## config.mk

```make
export PLATFORM = asap7
export DESIGN_NAME = edge_slope_setup
export DESIGN_NICKNAME = d
export VERILOG_FILES = /design/src/rtl/render_pkg.sv /design/src/rtl/edge_delta.sv /design/src/rtl/edge_slope_setup.sv
export SDC_FILE = /design/constraint.sdc
export NUM_CORES = 1
export LEC_CHECK = 0
export BUFFER_PORTS_ARGS = -buffer_cell BUFx2_ASAP7_75t_R
export CELL_PAD_IN_SITES_DETAIL_PLACEMENT = 1
export CELL_PAD_IN_SITES_GLOBAL_PLACEMENT = 1
export CORE_MARGIN = 1
export CORE_UTILIZATION = 40
export CORNER = BC
export CTS_BUF_LIST = BUFx2_ASAP7_75t_R BUFx4_ASAP7_75t_R BUFx8_ASAP7_75t_R
export DETAILED_ROUTE_END_ITERATION = 16
export PLACE_DENSITY = 0.81
export SETUP_SLACK_MARGIN = 30.0
export SYNTH_ARGS = -nofsm -noshare
export SYNTH_HDL_FRONTEND = slang
export SYNTH_SLANG_ARGS = --single-unit
```

## constraint.sdc

```tcl
# times in ps, capacitances in fF
create_clock -name clk -period 970 [get_ports clk]
set_input_delay 194 -clock clk [delete_from_list [all_inputs] [get_ports clk]]
set_output_delay 194 -clock clk [all_outputs]
set_load 0.5 [all_outputs]
```

## src/rtl/render_pkg.sv

```systemverilog
// Shared constants and types for the triangle-setup front end.
package render_pkg;

   localparam int unsigned COORD_W = 10;
   localparam int unsigned FRAC_W  = 10;
   localparam int unsigned DIV_W   = 21;

   typedef enum logic [2:0] {
      IDLE,
      SETUP,
      REQ,
      GAP,
      NEXT,
      OUT
   } state_e;

   typedef logic [1:0] edge_idx_t;

   localparam edge_idx_t LAST_EDGE = 2'd2;

endpackage

```

## src/rtl/edge_delta.sv

```systemverilog
// Per-edge deltas: sign-extended dy, dy==0 flag and the fixed-point dividend dx<<FRAC_W.
module edge_delta #(
   parameter int unsigned COORD_W = 10,
   parameter int unsigned FRAC_W  = 10,
   parameter int unsigned DIV_W   = 21
) (
   input  logic [COORD_W-1:0] i_xs,
   input  logic [COORD_W-1:0] i_ys,
   input  logic [COORD_W-1:0] i_xe,
   input  logic [COORD_W-1:0] i_ye,
   output logic [COORD_W:0]   o_dy,
   output logic               o_dy_zero,
   output logic [DIV_W-1:0]   o_dividend
);

   logic signed [COORD_W:0] w_dx;
   logic signed [COORD_W:0] w_dy;

   // Zero-extend the unsigned coordinates by one bit so the difference is exact in two's complement.
   assign w_dx = $signed({1'b0, i_xe}) - $signed({1'b0, i_xs});
   assign w_dy = $signed({1'b0, i_ye}) - $signed({1'b0, i_ys});

   assign o_dy       = w_dy;
   assign o_dy_zero  = (w_dy == '0);
   assign o_dividend = {w_dx, {FRAC_W{1'b0}}};

endmodule

```

## src/rtl/edge_slope_setup.sv

```systemverilog
// Triangle setup: per-edge dx/dy, sequenced signed divides, collected fixed-point edge slopes.
module edge_slope_setup #(
   parameter int unsigned COORD_W = render_pkg::COORD_W,
   parameter int unsigned FRAC_W  = render_pkg::FRAC_W,
   parameter int unsigned DIV_W   = render_pkg::DIV_W
) (
   input  logic               clk,
   input  logic               rst_n,
   input  logic               tri_valid,
   output logic               tri_ready,
   input  logic [COORD_W-1:0] x0,
   input  logic [COORD_W-1:0] y0,
   input  logic [COORD_W-1:0] x1,
   input  logic [COORD_W-1:0] y1,
   input  logic [COORD_W-1:0] x2,
   input  logic [COORD_W-1:0] y2,
   output logic               div_open,
   output logic [DIV_W-1:0]   div_dividend,
   output logic [DIV_W-1:0]   div_divisor,
   input  logic               div_finish,
   input  logic [DIV_W-1:0]   div_quotient,
   output logic               slope_valid,
   input  logic               slope_ready,
   output logic [DIV_W-1:0]   slope0,
   output logic [DIV_W-1:0]   slope1,
   output logic [DIV_W-1:0]   slope2,
   output logic [2:0]         horiz
);

   import render_pkg::*;

   if (DIV_W != COORD_W + 1 + FRAC_W) begin : g_bad_div_w
      $error("edge_slope_setup: DIV_W must equal COORD_W+1+FRAC_W");
   end

   state_e            r_state;
   state_e            w_state_nxt;
   edge_idx_t         r_k;
   logic [COORD_W-1:0] r_x0, r_y0, r_x1, r_y1, r_x2, r_y2;
   logic              r_seen_low;
   logic              r_tri_ready;
   logic              r_div_open;
   logic              r_slope_valid;
   logic [DIV_W-1:0]  r_dividend;
   logic [DIV_W-1:0]  r_divisor;
   logic [DIV_W-1:0]  r_slope0, r_slope1, r_slope2;
   logic [2:0]        r_horiz;

   logic [COORD_W-1:0] w_xs, w_ys, w_xe, w_ye;
   logic [COORD_W:0]   w_dy;
   logic               w_dy_zero;
   logic [DIV_W-1:0]   w_dividend;
   logic               w_accept;
   logic               w_capture;
   logic               w_slope_we;
   logic [DIV_W-1:0]   w_slope_din;
   logic               w_tri_ready_d;
   logic               w_div_open_d;
   logic               w_slope_valid_d;

   // Edge k runs v0->v1, v1->v2, v2->v0.
   always_comb begin
      w_xs = r_x0;
      w_ys = r_y0;
      w_xe = r_x1;
      w_ye = r_y1;
      case (r_k)
         2'd1: begin
            w_xs = r_x1; w_ys = r_y1; w_xe = r_x2; w_ye = r_y2;
         end
         2'd2: begin
            w_xs = r_x2; w_ys = r_y2; w_xe = r_x0; w_ye = r_y0;
         end
         default: ;
      endcase
   end

   edge_delta #(
      .COORD_W (COORD_W),
      .FRAC_W  (FRAC_W),
      .DIV_W   (DIV_W)
   ) u_edge_delta (
      .i_xs       (w_xs),
      .i_ys       (w_ys),
      .i_xe       (w_xe),
      .i_ye       (w_ye),
      .o_dy       (w_dy),
      .o_dy_zero  (w_dy_zero),
      .o_dividend (w_dividend)
   );

   always_ff @(posedge clk or negedge rst_n) begin
      if (!rst_n) r_state <= IDLE;
      else        r_state <= w_state_nxt;
   end

   // A finish that was already high when REQ started is stale; only a low-then-high finish counts.
   always_comb begin
      w_state_nxt = r_state;
      case (r_state)
         IDLE:    if (tri_valid) w_state_nxt = SETUP;
         SETUP:   w_state_nxt = w_dy_zero ? NEXT : REQ;
         REQ:     if (div_finish && r_seen_low) w_state_nxt = GAP;
         GAP:     w_state_nxt = NEXT;
         NEXT:    w_state_nxt = (r_k == LAST_EDGE) ? OUT : SETUP;
         OUT:     if (slope_ready) w_state_nxt = IDLE;
         default: w_state_nxt = IDLE;
      endcase
   end

   always_comb begin
      w_accept        = (r_state == IDLE) && tri_valid;
      w_capture       = (r_state == REQ) && div_finish && r_seen_low;
      w_slope_we      = ((r_state == SETUP) && w_dy_zero) || w_capture;
      w_slope_din     = w_capture ? div_quotient : '0;
      w_tri_ready_d   = (w_state_nxt == IDLE);
      w_div_open_d    = (w_state_nxt == REQ);
      w_slope_valid_d = (w_state_nxt == OUT);
   end

   always_ff @(posedge clk or negedge rst_n) begin
      if (!rst_n) begin
         r_k           <= '0;
         r_x0          <= '0;
         r_y0          <= '0;
         r_x1          <= '0;
         r_y1          <= '0;
         r_x2          <= '0;
         r_y2          <= '0;
         r_seen_low    <= 1'b0;
         r_tri_ready   <= 1'b1;
         r_div_open    <= 1'b0;
         r_slope_valid <= 1'b0;
         r_dividend    <= '0;
         r_divisor     <= '0;
         r_slope0      <= '0;
         r_slope1      <= '0;
         r_slope2      <= '0;
         r_horiz       <= '0;
      end else begin
         r_tri_ready   <= w_tri_ready_d;
         r_div_open    <= w_div_open_d;
         r_slope_valid <= w_slope_valid_d;

         if (w_accept) begin
            r_x0 <= x0; r_y0 <= y0;
            r_x1 <= x1; r_y1 <= y1;
            r_x2 <= x2; r_y2 <= y2;
            r_k  <= '0;
         end

         // Operands are only loaded here, so they stay put for the whole request.
         if (r_state == SETUP) begin
            r_dividend <= w_dividend;
            r_divisor  <= {{FRAC_W{w_dy[COORD_W]}}, w_dy};
            r_seen_low <= 1'b0;
            case (r_k)
               2'd0:    r_horiz[0] <= w_dy_zero;
               2'd1:    r_horiz[1] <= w_dy_zero;
               default: r_horiz[2] <= w_dy_zero;
            endcase
         end

         if ((r_state == REQ) && !div_finish) r_seen_low <= 1'b1;

         if (w_slope_we) begin
            case (r_k)
               2'd0:    r_slope0 <= w_slope_din;
               2'd1:    r_slope1 <= w_slope_din;
               default: r_slope2 <= w_slope_din;
            endcase
         end

         if ((r_state == NEXT) && (r_k != LAST_EDGE)) r_k <= r_k + 2'd1;
      end
   end

   assign tri_ready    = r_tri_ready;
   assign div_open     = r_div_open;
   assign div_dividend = r_dividend;
   assign div_divisor  = r_divisor;
   assign slope_valid  = r_slope_valid;
   assign slope0       = r_slope0;
   assign slope1       = r_slope1;
   assign slope2       = r_slope2;
   assign horiz        = r_horiz;

endmodule
```

==> flow_summary.yaml, run 1 <==
global_route:
  grt_start_max_net_pins: 104
  grt_pass1_vias: 10703
  overflow: 0
  track_usage_pct: 9.383
  grt_pass1_wl_um: 5789
die:
  rows: 72
  dieArea_um2: 473.2
  die_h_um: 21.75
  coreArea_um2: 383.2
  start_util_pct: 40.73
  dieWidth_um: 21.75
  ioPinCount: 197
timing:
  fin_hold_ws_ps: 37.97
  hold_viol: 0
  worst_slack_ps: 380.9
  setup_tns_ps: 0
  slew_headroom_pct: 11.61
  rsz0062_at_grt: "false"
  drv_slew: 0
  finalCriticalPeriod_ps: 589.1
  fmax_ghz: 1.698
  period_share_pct: 60.73
  tightest_slew_ps: 282.9
  setup_viol: 0
  skew_ps: 5.064
yosys:
  async_reset_ff_share_pct: 100.0
  synthTopCellsByArea: "DFFASRHQNx1, AO21x1, NOR2x1"
  synth.top_cell.area_share_pct: 38.13
  yosys.area.top_type: "DFFASRHQNx1"
  synth_seq_area_share_pct: 38.13
  synthCells: 1180
  ys_warn_count: 1
  syn_area_um2: 156.1
  postSynthAreaPerCell_um2: 0.1323
  ys.flop_type: "DFFASRHQNx1"
  ys_types: 50
  ys_seq_elements: 157
cells_and_area:
  layout.cells.non_filler: 1594
  design_area_um2: 177.4
  nNetsFinal: 1528
  utilization_pct: 46.29
  diodes: 0
  areaGrowthSynthToFinish_pct: 13.63
  drive_gt1_share_pct: 25.17
placement:
  dpl.cell_count: 1562
  io_buffers: 186
  hpwlAfterDp_um: 2711
  placed_cell_area_um2: 171.7
  place_congestion: 0.5462
  pre_cts_slack_ps: 387.2
detailed_routing:
  antenna_left: 0
  wl_per_cell_um: 2.312
  dr.pass1.iters: 4
  drc: 0
  drt_iter0_drc: 315
  vias_per_cell: 7.296
  wirelength_um: 3685
  route.m3.wl_um: 1734
  wl_m4_um: 328
  dr_total_vias: 11630
  m2Wirelength_um: 1536
clock_network:
  numCtsBuffers: 17
  clock_sinks: 157
  cts_root_buffer: "BUFx4"
  cts_resized: 0
  htree_levels: 4
  hold_buffers: 0
  clk_pin_slew_ps: 16
  clock_latency_ps: 62
  clockBufferDepth: 2
  cts_tree: "built"
  post-cts-setup-buffer-count: 0
run_status:
  status: "finished clean"
worst_hold_path:
  hold_class: "reg -> reg"
setup_path:
  cp-end-kind: "register"
  start_kind: "register"
  worstPathRequired_ps: 1016
  r2r_slack_ps: 381
  worstRegToRegCells: 15
  critPathMaxFanout: 65
  crit_type: "reg -> reg"
  r2r_end: "slope0[12]$_DFFE_PN0P_"
  critPathLaunch: "r_k[0]$_DFFE_PN0P_"
  cp.arrival_ps: 635
  r2r_start: "r_k[0]$_DFFE_PN0P_"
  endpoint: "slope0[12]$_DFFE_PN0P_"
job:
  max_cap_violations: 0
power_and_ir_drop:
  power_density_nw_per_um2: 12170
  p_leak_nw: 90.06
  max-vdd-ir-drop_mv: 2.804
  p_total_mw: 2.159
[cells in the mapped netlist (2+ instances only)]
| library cell | number |
|---|---|
| AND2x2 | 33 |
| AO221x1 | 15 |
| INVx2 | 2 |
| OAI22x1 | 4 |
| AO211x2 | 2 |
| DFFASRHQNx1 | 157 |
| NAND3x1 | 5 |
| BUFx2 | 97 |
| OR4x1 | 13 |
| AOI22x1 | 44 |
| OR3x1 | 66 |
| OAI21x1 | 62 |
| AO22x1 | 32 |
| AND5x1 | 2 |
| MAJx2 | 2 |
| OA22x2 | 2 |
| AND3x1 | 28 |
| BUFx3 | 11 |
| NAND2x1 | 52 |
| OR5x1 | 4 |
| NOR2x1 | 107 |
| BUFx6f | 6 |
| XOR2x2 | 9 |
| AND4x1 | 22 |
| AO32x1 | 5 |
| OA211x2 | 32 |
| AO21x1 | 121 |
| AO31x2 | 3 |
| NOR3x1 | 2 |
| XNOR2x2 | 13 |
| OR2x2 | 9 |
| INVx1 | 154 |
| AOI211x1 | 2 |
| AOI21x1 | 15 |
| FAx1 | 5 |
| OA21x2 | 25 |
| BUFx12f | 4 |
[flip-flops by register name, indices dropped and copies added (netlist names), 2 cells and up]
name / cells
r_x1: 10
div_divisor: 11
r_y0: 10
r_k: 2
slope1: 21
r_y1: 10
r_y2: 10
r_x2: 10
r_x0: 10
slope2: 21
div_dividend: 11
slope0: 21
r_state: 3
horiz: 3
[report_power, final]
| group | switching [mW] | internal [mW] | leakage [nW] | total [mW] |
|---|---|---|---|---|
| Combinational | 0.718 | 0.708 | 67.9 | 1.43 |
| Sequential | 0.150 | 0.384 | 18.4 | 0.533 |
| Clock | 0.111 | 0.0896 | 3.74 | 0.200 |
[critical path, stage by stage (launching register included)]
cell and delay (ps):
DFFASRHQNx1 121, BUFx3 59, NAND2x1 26, OA211x2 23, AO21x1 18, INVx2 11, FAx1 25, AND4x1 27
OA21x2 23, NOR3x2 15, OR3x1 25, OA211x2 28, AND4x2 19, AO21x1 17, BUFx3 49, OAI21x1 20
[cell type report]
| cell class | instances | area (um2) |
|---|---|---|
| multi-input combinational | 745 | 79.56 |
| tap | 144 | 4.199 |
| clock buffer | 17 | 2.901 |
| fill | 2570 | 205.8 |
| timing repair buffer | 192 | 14.16 |
| sequential | 157 | 59.52 |
| clock inverter | 15 | 2.756 |
| inverter | 157 | 6.955 |
| tie | 167 | 7.305 |
[cells by family (layout without fill, tap and decap cells)]
| logic type | Yosys count | after routing | share of synthesized area [%] |
|---|---|---|---|
| other | 2 | 167 | 0.05605 |
| AO/OA/AOI/OAI | 367 | 367 | 26.97 |
| XOR/XNOR | 24 | 24 | 2.485 |
| AND/OR/NAND/NOR | 347 | 347 | 20.63 |
| flip-flops | 157 | 157 | 38.13 |
| buffers and inverters | 276 | 381 | 10.91 |
| adder cells (fa/ha/maj) | 7 | 7 | 0.8220 |
[layout by cell type, fill, tap and decap left out, types with 3 or more instances in the layout]
cell type,Yosys,final
AO22x1,32,32
AND2x2,33,33
BUFx2,97,185
OA211x2,32,32
AND3x1,28,27
OA21x2,25,25
XOR2x2,9,9
AO31x2,3,3
OR3x1,66,66
OAI22x1,4,4
INVx5,1,5
DFFASRHQNx1,157,157
NAND2x1,52,52
BUFx8,0,16
INVx1,154,154
INVx4,0,3
AO21x1,121,121
AND4x1,22,22
FAx1,5,5
OR2x2,9,9
NOR2x1,107,107
AOI21x1,15,15
TIELOx1,1,10
INVx2,2,3
XNOR2x2,13,13
CKINVDCx5p33,0,4
AO32x1,5,5
NAND3x1,5,5
BUFx3,11,6
TIEHIx1,1,157
OAI21x1,62,62
AOI22x1,44,44
AO221x1,15,15
OR4x1,13,13
OR5x1,4,4
[metal layers]
layer | share of wire, % | vias to the layer above | track usage, %
M2 | 42 | 6534 | 23.51
M7 | 0 | - | 0
M4 | 8.9 | 105 | 2.673
M5 | 2.3 | 0 | 1.997
M6 | 0 | 0 | 0
M1 | - | 4333 | -
M3 | 47 | 658 | 17.87
[how the worst min path moves through the flow]
stage | startpoint | end | slack, ps | cells past startpoint
detailed placement | slope1[9]$_DFFE_PN0P_ | slope1[9]$_DFFE_PN0P_ | 38 | 1
CTS | slope1[9]$_DFFE_PN0P_ | slope1[9]$_DFFE_PN0P_ | 38 | 1
floorplan | div_divisor[4]$_DFFE_PN0P_ | div_divisor[4]$_DFFE_PN0P_ | 37 | 1
finish | slope1[10]$_DFFE_PN0P_ | slope1[10]$_DFFE_PN0P_ | 38 | 1
global route | slope1[14]$_DFFE_PN0P_ | slope1[14]$_DFFE_PN0P_ | 39 | 1
global placement | slope1[0]$_DFFE_PN0P_ | slope1[0]$_DFFE_PN0P_ | 38 | 1
(Power assumes the default switching activity.)
==> inputs of run 2 (changes only) <==
--- a/config.mk
+++ b/config.mk
@@ -13,7 +13,7 @@
 export CORNER = BC
 export CTS_BUF_LIST = BUFx2_ASAP7_75t_R BUFx4_ASAP7_75t_R BUFx8_ASAP7_75t_R
 export DETAILED_ROUTE_END_ITERATION = 16
-export PLACE_DENSITY = 0.81
+export PLACE_DENSITY = 0.84
 export SETUP_SLACK_MARGIN = 30.0
 export SYNTH_ARGS = -nofsm -noshare
 export SYNTH_HDL_FRONTEND = slang
==> constraint.sdc (replaced) <==
# times in ps, capacitances in fF
create_clock -name clk -period 534 [get_ports clk]
set_input_delay 106.8 -clock clk [delete_from_list [all_inputs] [get_ports clk]]
set_output_delay 106.8 -clock clk [all_outputs]
set_load 0.5 [all_outputs]
==> run 2 against run 1 <==
Register-to-register slack got worse by 330 ps. Sequential power rose by 78%. Non-clock buffer count up 4. Maximum frequency increased by 22%. Setup slack got worse by 330 ps. Cell area down 0.28%. Hold slack barely moved. Sequential share of layout area rose by 0.094 points. Clock power is 78% higher. Power rose by 81%. First-iteration DRC count is 22% lower.
==> flow_summary.yaml, run 2 (synthesized netlist as in run 1, its figures left out) <==
timing:
  setup_tns_ps: 0
  tightest_slew_ps: 244.3
  period_share_pct: 90.15
  skew_ps: 5.466
  slew_headroom_pct: 23.67
  fmax_ghz: 2.077
  worst_slack_ps: 52.62
  drv_slew: 0
  hold_viol: 0
  fin_hold_ws_ps: 37.94
  setup_viol: 0
  rsz0062_at_grt: "false"
  finalCriticalPeriod_ps: 481.4
die:
  dieArea_um2: 473.2
  start_util_pct: 40.73
  ioPinCount: 197
  rows: 72
  dieWidth_um: 21.75
  die_h_um: 21.75
  coreArea_um2: 383.2
detailed_routing:
  drt_iter0_drc: 245
  antenna_left: 0
  dr.pass1.iters: 4
  vias_per_cell: 7.359
  wl_per_cell_um: 2.282
  drc: 0
  wirelength_um: 3646
  dr_total_vias: 11759
global_route:
  grt_pass1_wl_um: 5796
  grt_busiest_layer: "M2"
  overflow: 0
  grtUsagem3_pct: 18.01
  grt_pass1_vias: 10914
  track_usage_pct: 9.339
  use_m2_pct: 22.92
  use_m4_pct: 3.178
  grt_start_max_net_pins: 95
clock_network:
  htree_levels: 4
  hold_buffers: 0
  numCtsBuffers: 17
  post-cts-setup-buffer-count: 0
  clock_latency_ps: 62
  clk_pin_slew_ps: 18
  cts_resized: 0
  cts_tree: "built"
  clock_sinks: 157
  clockBufferDepth: 2
  cts_root_buffer: "BUFx4"
cells_and_area:
  utilization_pct: 46.16
  areaGrowthSynthToFinish_pct: 13.31
  drive_gt1_share_pct: 25.38
  layout.cells.non_filler: 1598
  design_area_um2: 176.9
  diodes: 0
  fillerInstances: 2544
  layout_commonest_cell: "BUFx2"
  final_cell_mix: "BUFx2, DFFASRHQNx1, TIEHIx1, INVx1, AO21x1"
  nNetsFinal: 1532
placement:
  pre_cts_slack_ps: 85.97
  placed_cell_area_um2: 172.3
  dpl.cell_count: 1566
  io_buffers: 186
  place_congestion: 0.5492
  hpwlAfterDp_um: 2708
power_and_ir_drop:
  p_total_mw: 3.898
  max-vdd-ir-drop_mv: 6.393
  p_leak_nw: 90.74
  switching_power_mw: 1.766
  p_seq_share_pct: 24.3
  pwr-share-comb_pct: 66.5
  power_density_nw_per_um2: 22040
  clock_power_share_pct: 9.1
  power_switching_share_pct: 45.30
  internal_power_mw: 2.132
setup_path:
  r2r_end: "slope0[3]$_DFFE_PN0P_"
  path_cells: "BUFx6f > NAND2x1 > OA211x2 > AO21x1 > INVx2 > FAx1 > AND4x1 > OA21x2 > NOR3x2 > OR3x1 > OA211x2 > AND4x2 > AO21x1 > BUFx6f > OAI21x1"
  critPathMaxFanout: 94
  crit_type: "reg -> reg"
  cp-end-kind: "register"
  worstPathRequired_ps: 579
  worstRegToRegCells: 15
  path_buf_inv: 3
  crit_family: "compound AO/OA/AOI/OAI gates"
  max_stage_delay_ps: 64
  cpMaxStageDelayCell: "DFFASRHQNx1"
  start_kind: "register"
  cp.arrival_ps: 526
  r2r_start: "r_k[0]$_DFFE_PN0P_"
  r2r_slack_ps: 53
worst_hold_path:
  hp-start: "slope1[0]$_DFFE_PN0P_"
  worstHoldEndpoint: "slope1[0]$_DFFE_PN0P_"
  min_path_cells: 1
  hold_class: "reg -> reg"
job:
  max_cap_violations: 0
run_status:
  status: "finished clean"
==> run 2: how the worst max path moves through the flow <==
stage	startpoint	end	slack [ps]	cells after the start
after floorplan	r_k[1]$_DFFE_PN0P_	div_dividend[19]$_DFFE_PN0P_	52	24
after global placement	r_k[0]$_DFFE_PN0P_	slope1[7]$_DFFE_PN0P_	102	15
after detailed placement	r_k[0]$_DFFE_PN0P_	div_dividend[19]$_DFFE_PN0P_	86	18
after CTS	r_k[0]$_DFFE_PN0P_	div_dividend[19]$_DFFE_PN0P_	82	18
after global routing	r_k[0]$_DFFE_PN0P_	div_dividend[19]$_DFFE_PN0P_	54	18
final	r_k[0]$_DFFE_PN0P_	slope0[3]$_DFFE_PN0P_	53	15
==> run 2: worst register-to-register path, delay by kind of cell, from the launching register on <==
kind | cells | stage delay, ps
AND/OR/NAND/NOR | 5 | 167
AO/OA/AOI/OAI | 6 | 143
buffers and inverters | 3 | 68
flip-flops | 1 | 64
adder cells (fa/ha/maj) | 1 | 24
==> run 2: per-layer routing <==
layer	routed length (um)	part of all wire, %	up-vias
M7	0	0	-
M6	0	0	0
M4	364	10	95
M3	1740	48	704
M2	1468	40	6619
M1	-	-	4341
M5	73	2.0	0
==> run 2: power by group through the flow <==
stage / clock network [mW] / logic, mW / registers (mW)
2_1_floorplan: 0 / 2.43 / 0.828
3_3_place_gp: 0 / 2.55 / 0.952
3_5_place_dp: 0 / 2.59 / 0.957
4_1_cts: 0.362 / 2.59 / 0.948
5_1_grt: 0.374 / 2.71 / 0.964
6_report: 0.356 / 2.59 / 0.948
==> run 2: final cells by class <==
class	count	area, um2	share of cell area, %
multi-input combinational	745	79.56	44.99
sequential	157	59.52	33.65
timing repair buffer	196	14.74	8.335
tie	167	7.305	4.130
inverter	157	6.955	3.932
tap	144	4.199	2.374
clock buffer	18	3.076	1.739
clock inverter	14	1.502	0.8491
==> inputs of run 3 (changes only) <==
--- a/config.mk
+++ b/config.mk
@@ -14,6 +14,7 @@
 export CTS_BUF_LIST = BUFx2_ASAP7_75t_R BUFx4_ASAP7_75t_R BUFx8_ASAP7_75t_R
 export DETAILED_ROUTE_END_ITERATION = 16
 export PLACE_DENSITY = 0.84
+export RECOVER_POWER = 100
 export SETUP_SLACK_MARGIN = 30.0
 export SYNTH_ARGS = -nofsm -noshare
 export SYNTH_HDL_FRONTEND = slang
==> run 3 against run 2 <==
The run now ends with capacitance limit, slew limit unresolved. Die area unchanged. Flip-flop and latch count unchanged. Critical path depth stayed put. Highest routed layer unchanged. Critical path type unchanged. Clock power about the same. Cell count did not move. Cell area down 0.27%. Register-to-register slack lost 6 ps. Global-route usage stayed put. Clock skew fell by 0.33 ps.
==> flow_summary.yaml, run 3 (synthesized netlist as in run 1, its figures left out) <==
timing:
  drv_slew: 64
  tightest_slew_ps: 449.9
  finalCriticalPeriod_ps: 487.0
  skew_ps: 5.139
  period_share_pct: 91.20
  rsz0062_at_grt: "false"
  setup_tns_ps: 0
  setup_viol: 0
  slew_headroom_pct: -40.58
  fmax_ghz: 2.053
  hold_viol: 0
die:
  die_h_um: 21.75
  dieWidth_um: 21.75
  coreArea_um2: 383.2
  ioPinCount: 197
  dieArea_um2: 473.2
  start_util_pct: 40.73
  rows: 72
clock_network:
  htree_levels: 4
  clk_pin_slew_ps: 17
  hold_buffers: 0
  clockBufferDepth: 2
  numCtsBuffers: 17
  clock_latency_ps: 62
  cts_tree: "built"
  post-cts-setup-buffer-count: 0
  clock_sinks: 157
  cts_resized: 0
  cts_root_buffer: "BUFx4"
cells_and_area:
  layout_commonest_cell: "BUFx2"
  areaGrowthSynthToFinish_pct: 13.00
  design_area_um2: 176.4
  layout.cells.non_filler: 1598
  final_cell_mix: "BUFx2, DFFASRHQNx1, TIEHIx1, INVx1, AO21x1"
  nNetsFinal: 1532
  drive_gt1_share_pct: 25.03
  diodes: 0
  utilization_pct: 46.03
setup_path:
  path_cells: "BUFx6f > NAND2x1 > OA211x2 > AO21x1 > INVx1 > FAx1 > AND4x1 > OA21x2 > NOR3x1 > OR3x1 > OA211x2 > AND4x1 > AO21x1 > BUFx6f > OAI21x1"
  max_stage_delay_ps: 64
  start_kind: "register"
  worstPathRequired_ps: 579
  cp-end-kind: "register"
  critPathMaxFanout: 94
  cp.arrival_ps: 532
  cpMaxStageDelayCell: "DFFASRHQNx1"
  path_buf_inv: 3
  crit_type: "reg -> reg"
  crit_family: "compound AO/OA/AOI/OAI gates"
global_route:
  grt_pass1_wl_um: 5796
  grt_pass1_vias: 10914
  use_m2_pct: 22.92
  use_m4_pct: 3.178
  overflow: 0
  grtUsagem3_pct: 18.01
  grt_busiest_layer: "M2"
  grt_start_max_net_pins: 95
  track_usage_pct: 9.339
placement:
  placed_cell_area_um2: 172.3
  place_congestion: 0.5492
  io_buffers: 186
  dpl.cell_count: 1566
  hpwlAfterDp_um: 2708
detailed_routing:
  wirelength_um: 3648
  dr.pass1.iters: 4
  antenna_left: 0
  drc: 0
  drt_iter0_drc: 260
  vias_per_cell: 7.356
  dr_total_vias: 11755
  wl_per_cell_um: 2.283
run_status:
  violations: "capacitance limit, slew limit"
  status: "complete, but fails checks"
power_and_ir_drop:
  p_leak_nw: 90.26
  max-vdd-ir-drop_mv: 6.379
  power_density_nw_per_um2: 22090
worst_hold_path:
  hold_class: "reg -> reg"
job:
  max_cap_violations: 1
## run 3: through the flow
| step | hold slack (ps) | setup WS [ps] | total power, mW |
|---|---|---|---|
| detailed placement | 38.04 | 85.97 | 3.543 |
| floorplan | 36.87 | 52.45 | 3.255 |
| finish | 37.93 | 46.98 | 3.896 |
| global route | 38.97 | 48.54 | 4.050 |
| global placement | 37.90 | 102.1 | 3.502 |
| CTS | 38.22 | 82.28 | 3.901 |
## run 3: path summary, 6_finish.rpt
kind                                  startpoint               endpoint  slack, ps  cells past startpoint
max                           r_k[0]$_DFFE_PN0P_  slope0[3]$_DFFE_PN0P_         47                     15
min                        slope1[0]$_DFFE_PN0P_  slope1[0]$_DFFE_PN0P_         38                      1
max reg2reg                   r_k[0]$_DFFE_PN0P_  slope0[3]$_DFFE_PN0P_         47                     15
min reg2reg                slope1[0]$_DFFE_PN0P_  slope1[0]$_DFFE_PN0P_         38                      1
max in group asynchronous                  rst_n  slope1[3]$_DFFE_PN0P_        248                      2
min in group asynchronous                  rst_n    r_y2[5]$_DFFE_PN0P_         95                      1
## run 3: per-layer routing
metal  wire (um)  share of wire [%]
M2          1466                 40
M6             0                  0
M7             0                  0
M5            72                2.0
M3          1742                 48
M4           367                 10
## run 3: area by class of cell
| cell class | instances | area [um2] |
|---|---|---|
| timing repair buffer | 196 | 14.55 |
| tap | 144 | 4.199 |
| multi-input combinational | 745 | 79.30 |
| tie | 167 | 7.305 |
| fill | 2546 | 206.8 |
| inverter | 157 | 6.926 |
| clock inverter | 14 | 1.502 |
| sequential | 157 | 59.52 |
| clock buffer | 18 | 3.076 |
## run 3: worst reg2reg max path, stage delays in order (launching register included)
cell and delay, ps:
DFFASRHQNx1 64, BUFx6f 35, NAND2x1 69, OA211x2 23, AO21x1 16, INVx1 15
FAx1 26, AND4x1 26, OA21x2 20, NOR3x1 19, OR3x1 27, OA211x2 28
AND4x1 22, AO21x1 23, BUFx6f 28, OAI21x1 31
## run 3: power breakdown
group	leakage [nW]	switching, mW	internal [mW]
Combinational	68.2	1.32	1.28
Sequential	18.4	0.251	0.697
Clock	3.65	0.189	0.166
Total	90.3	1.76	2.14
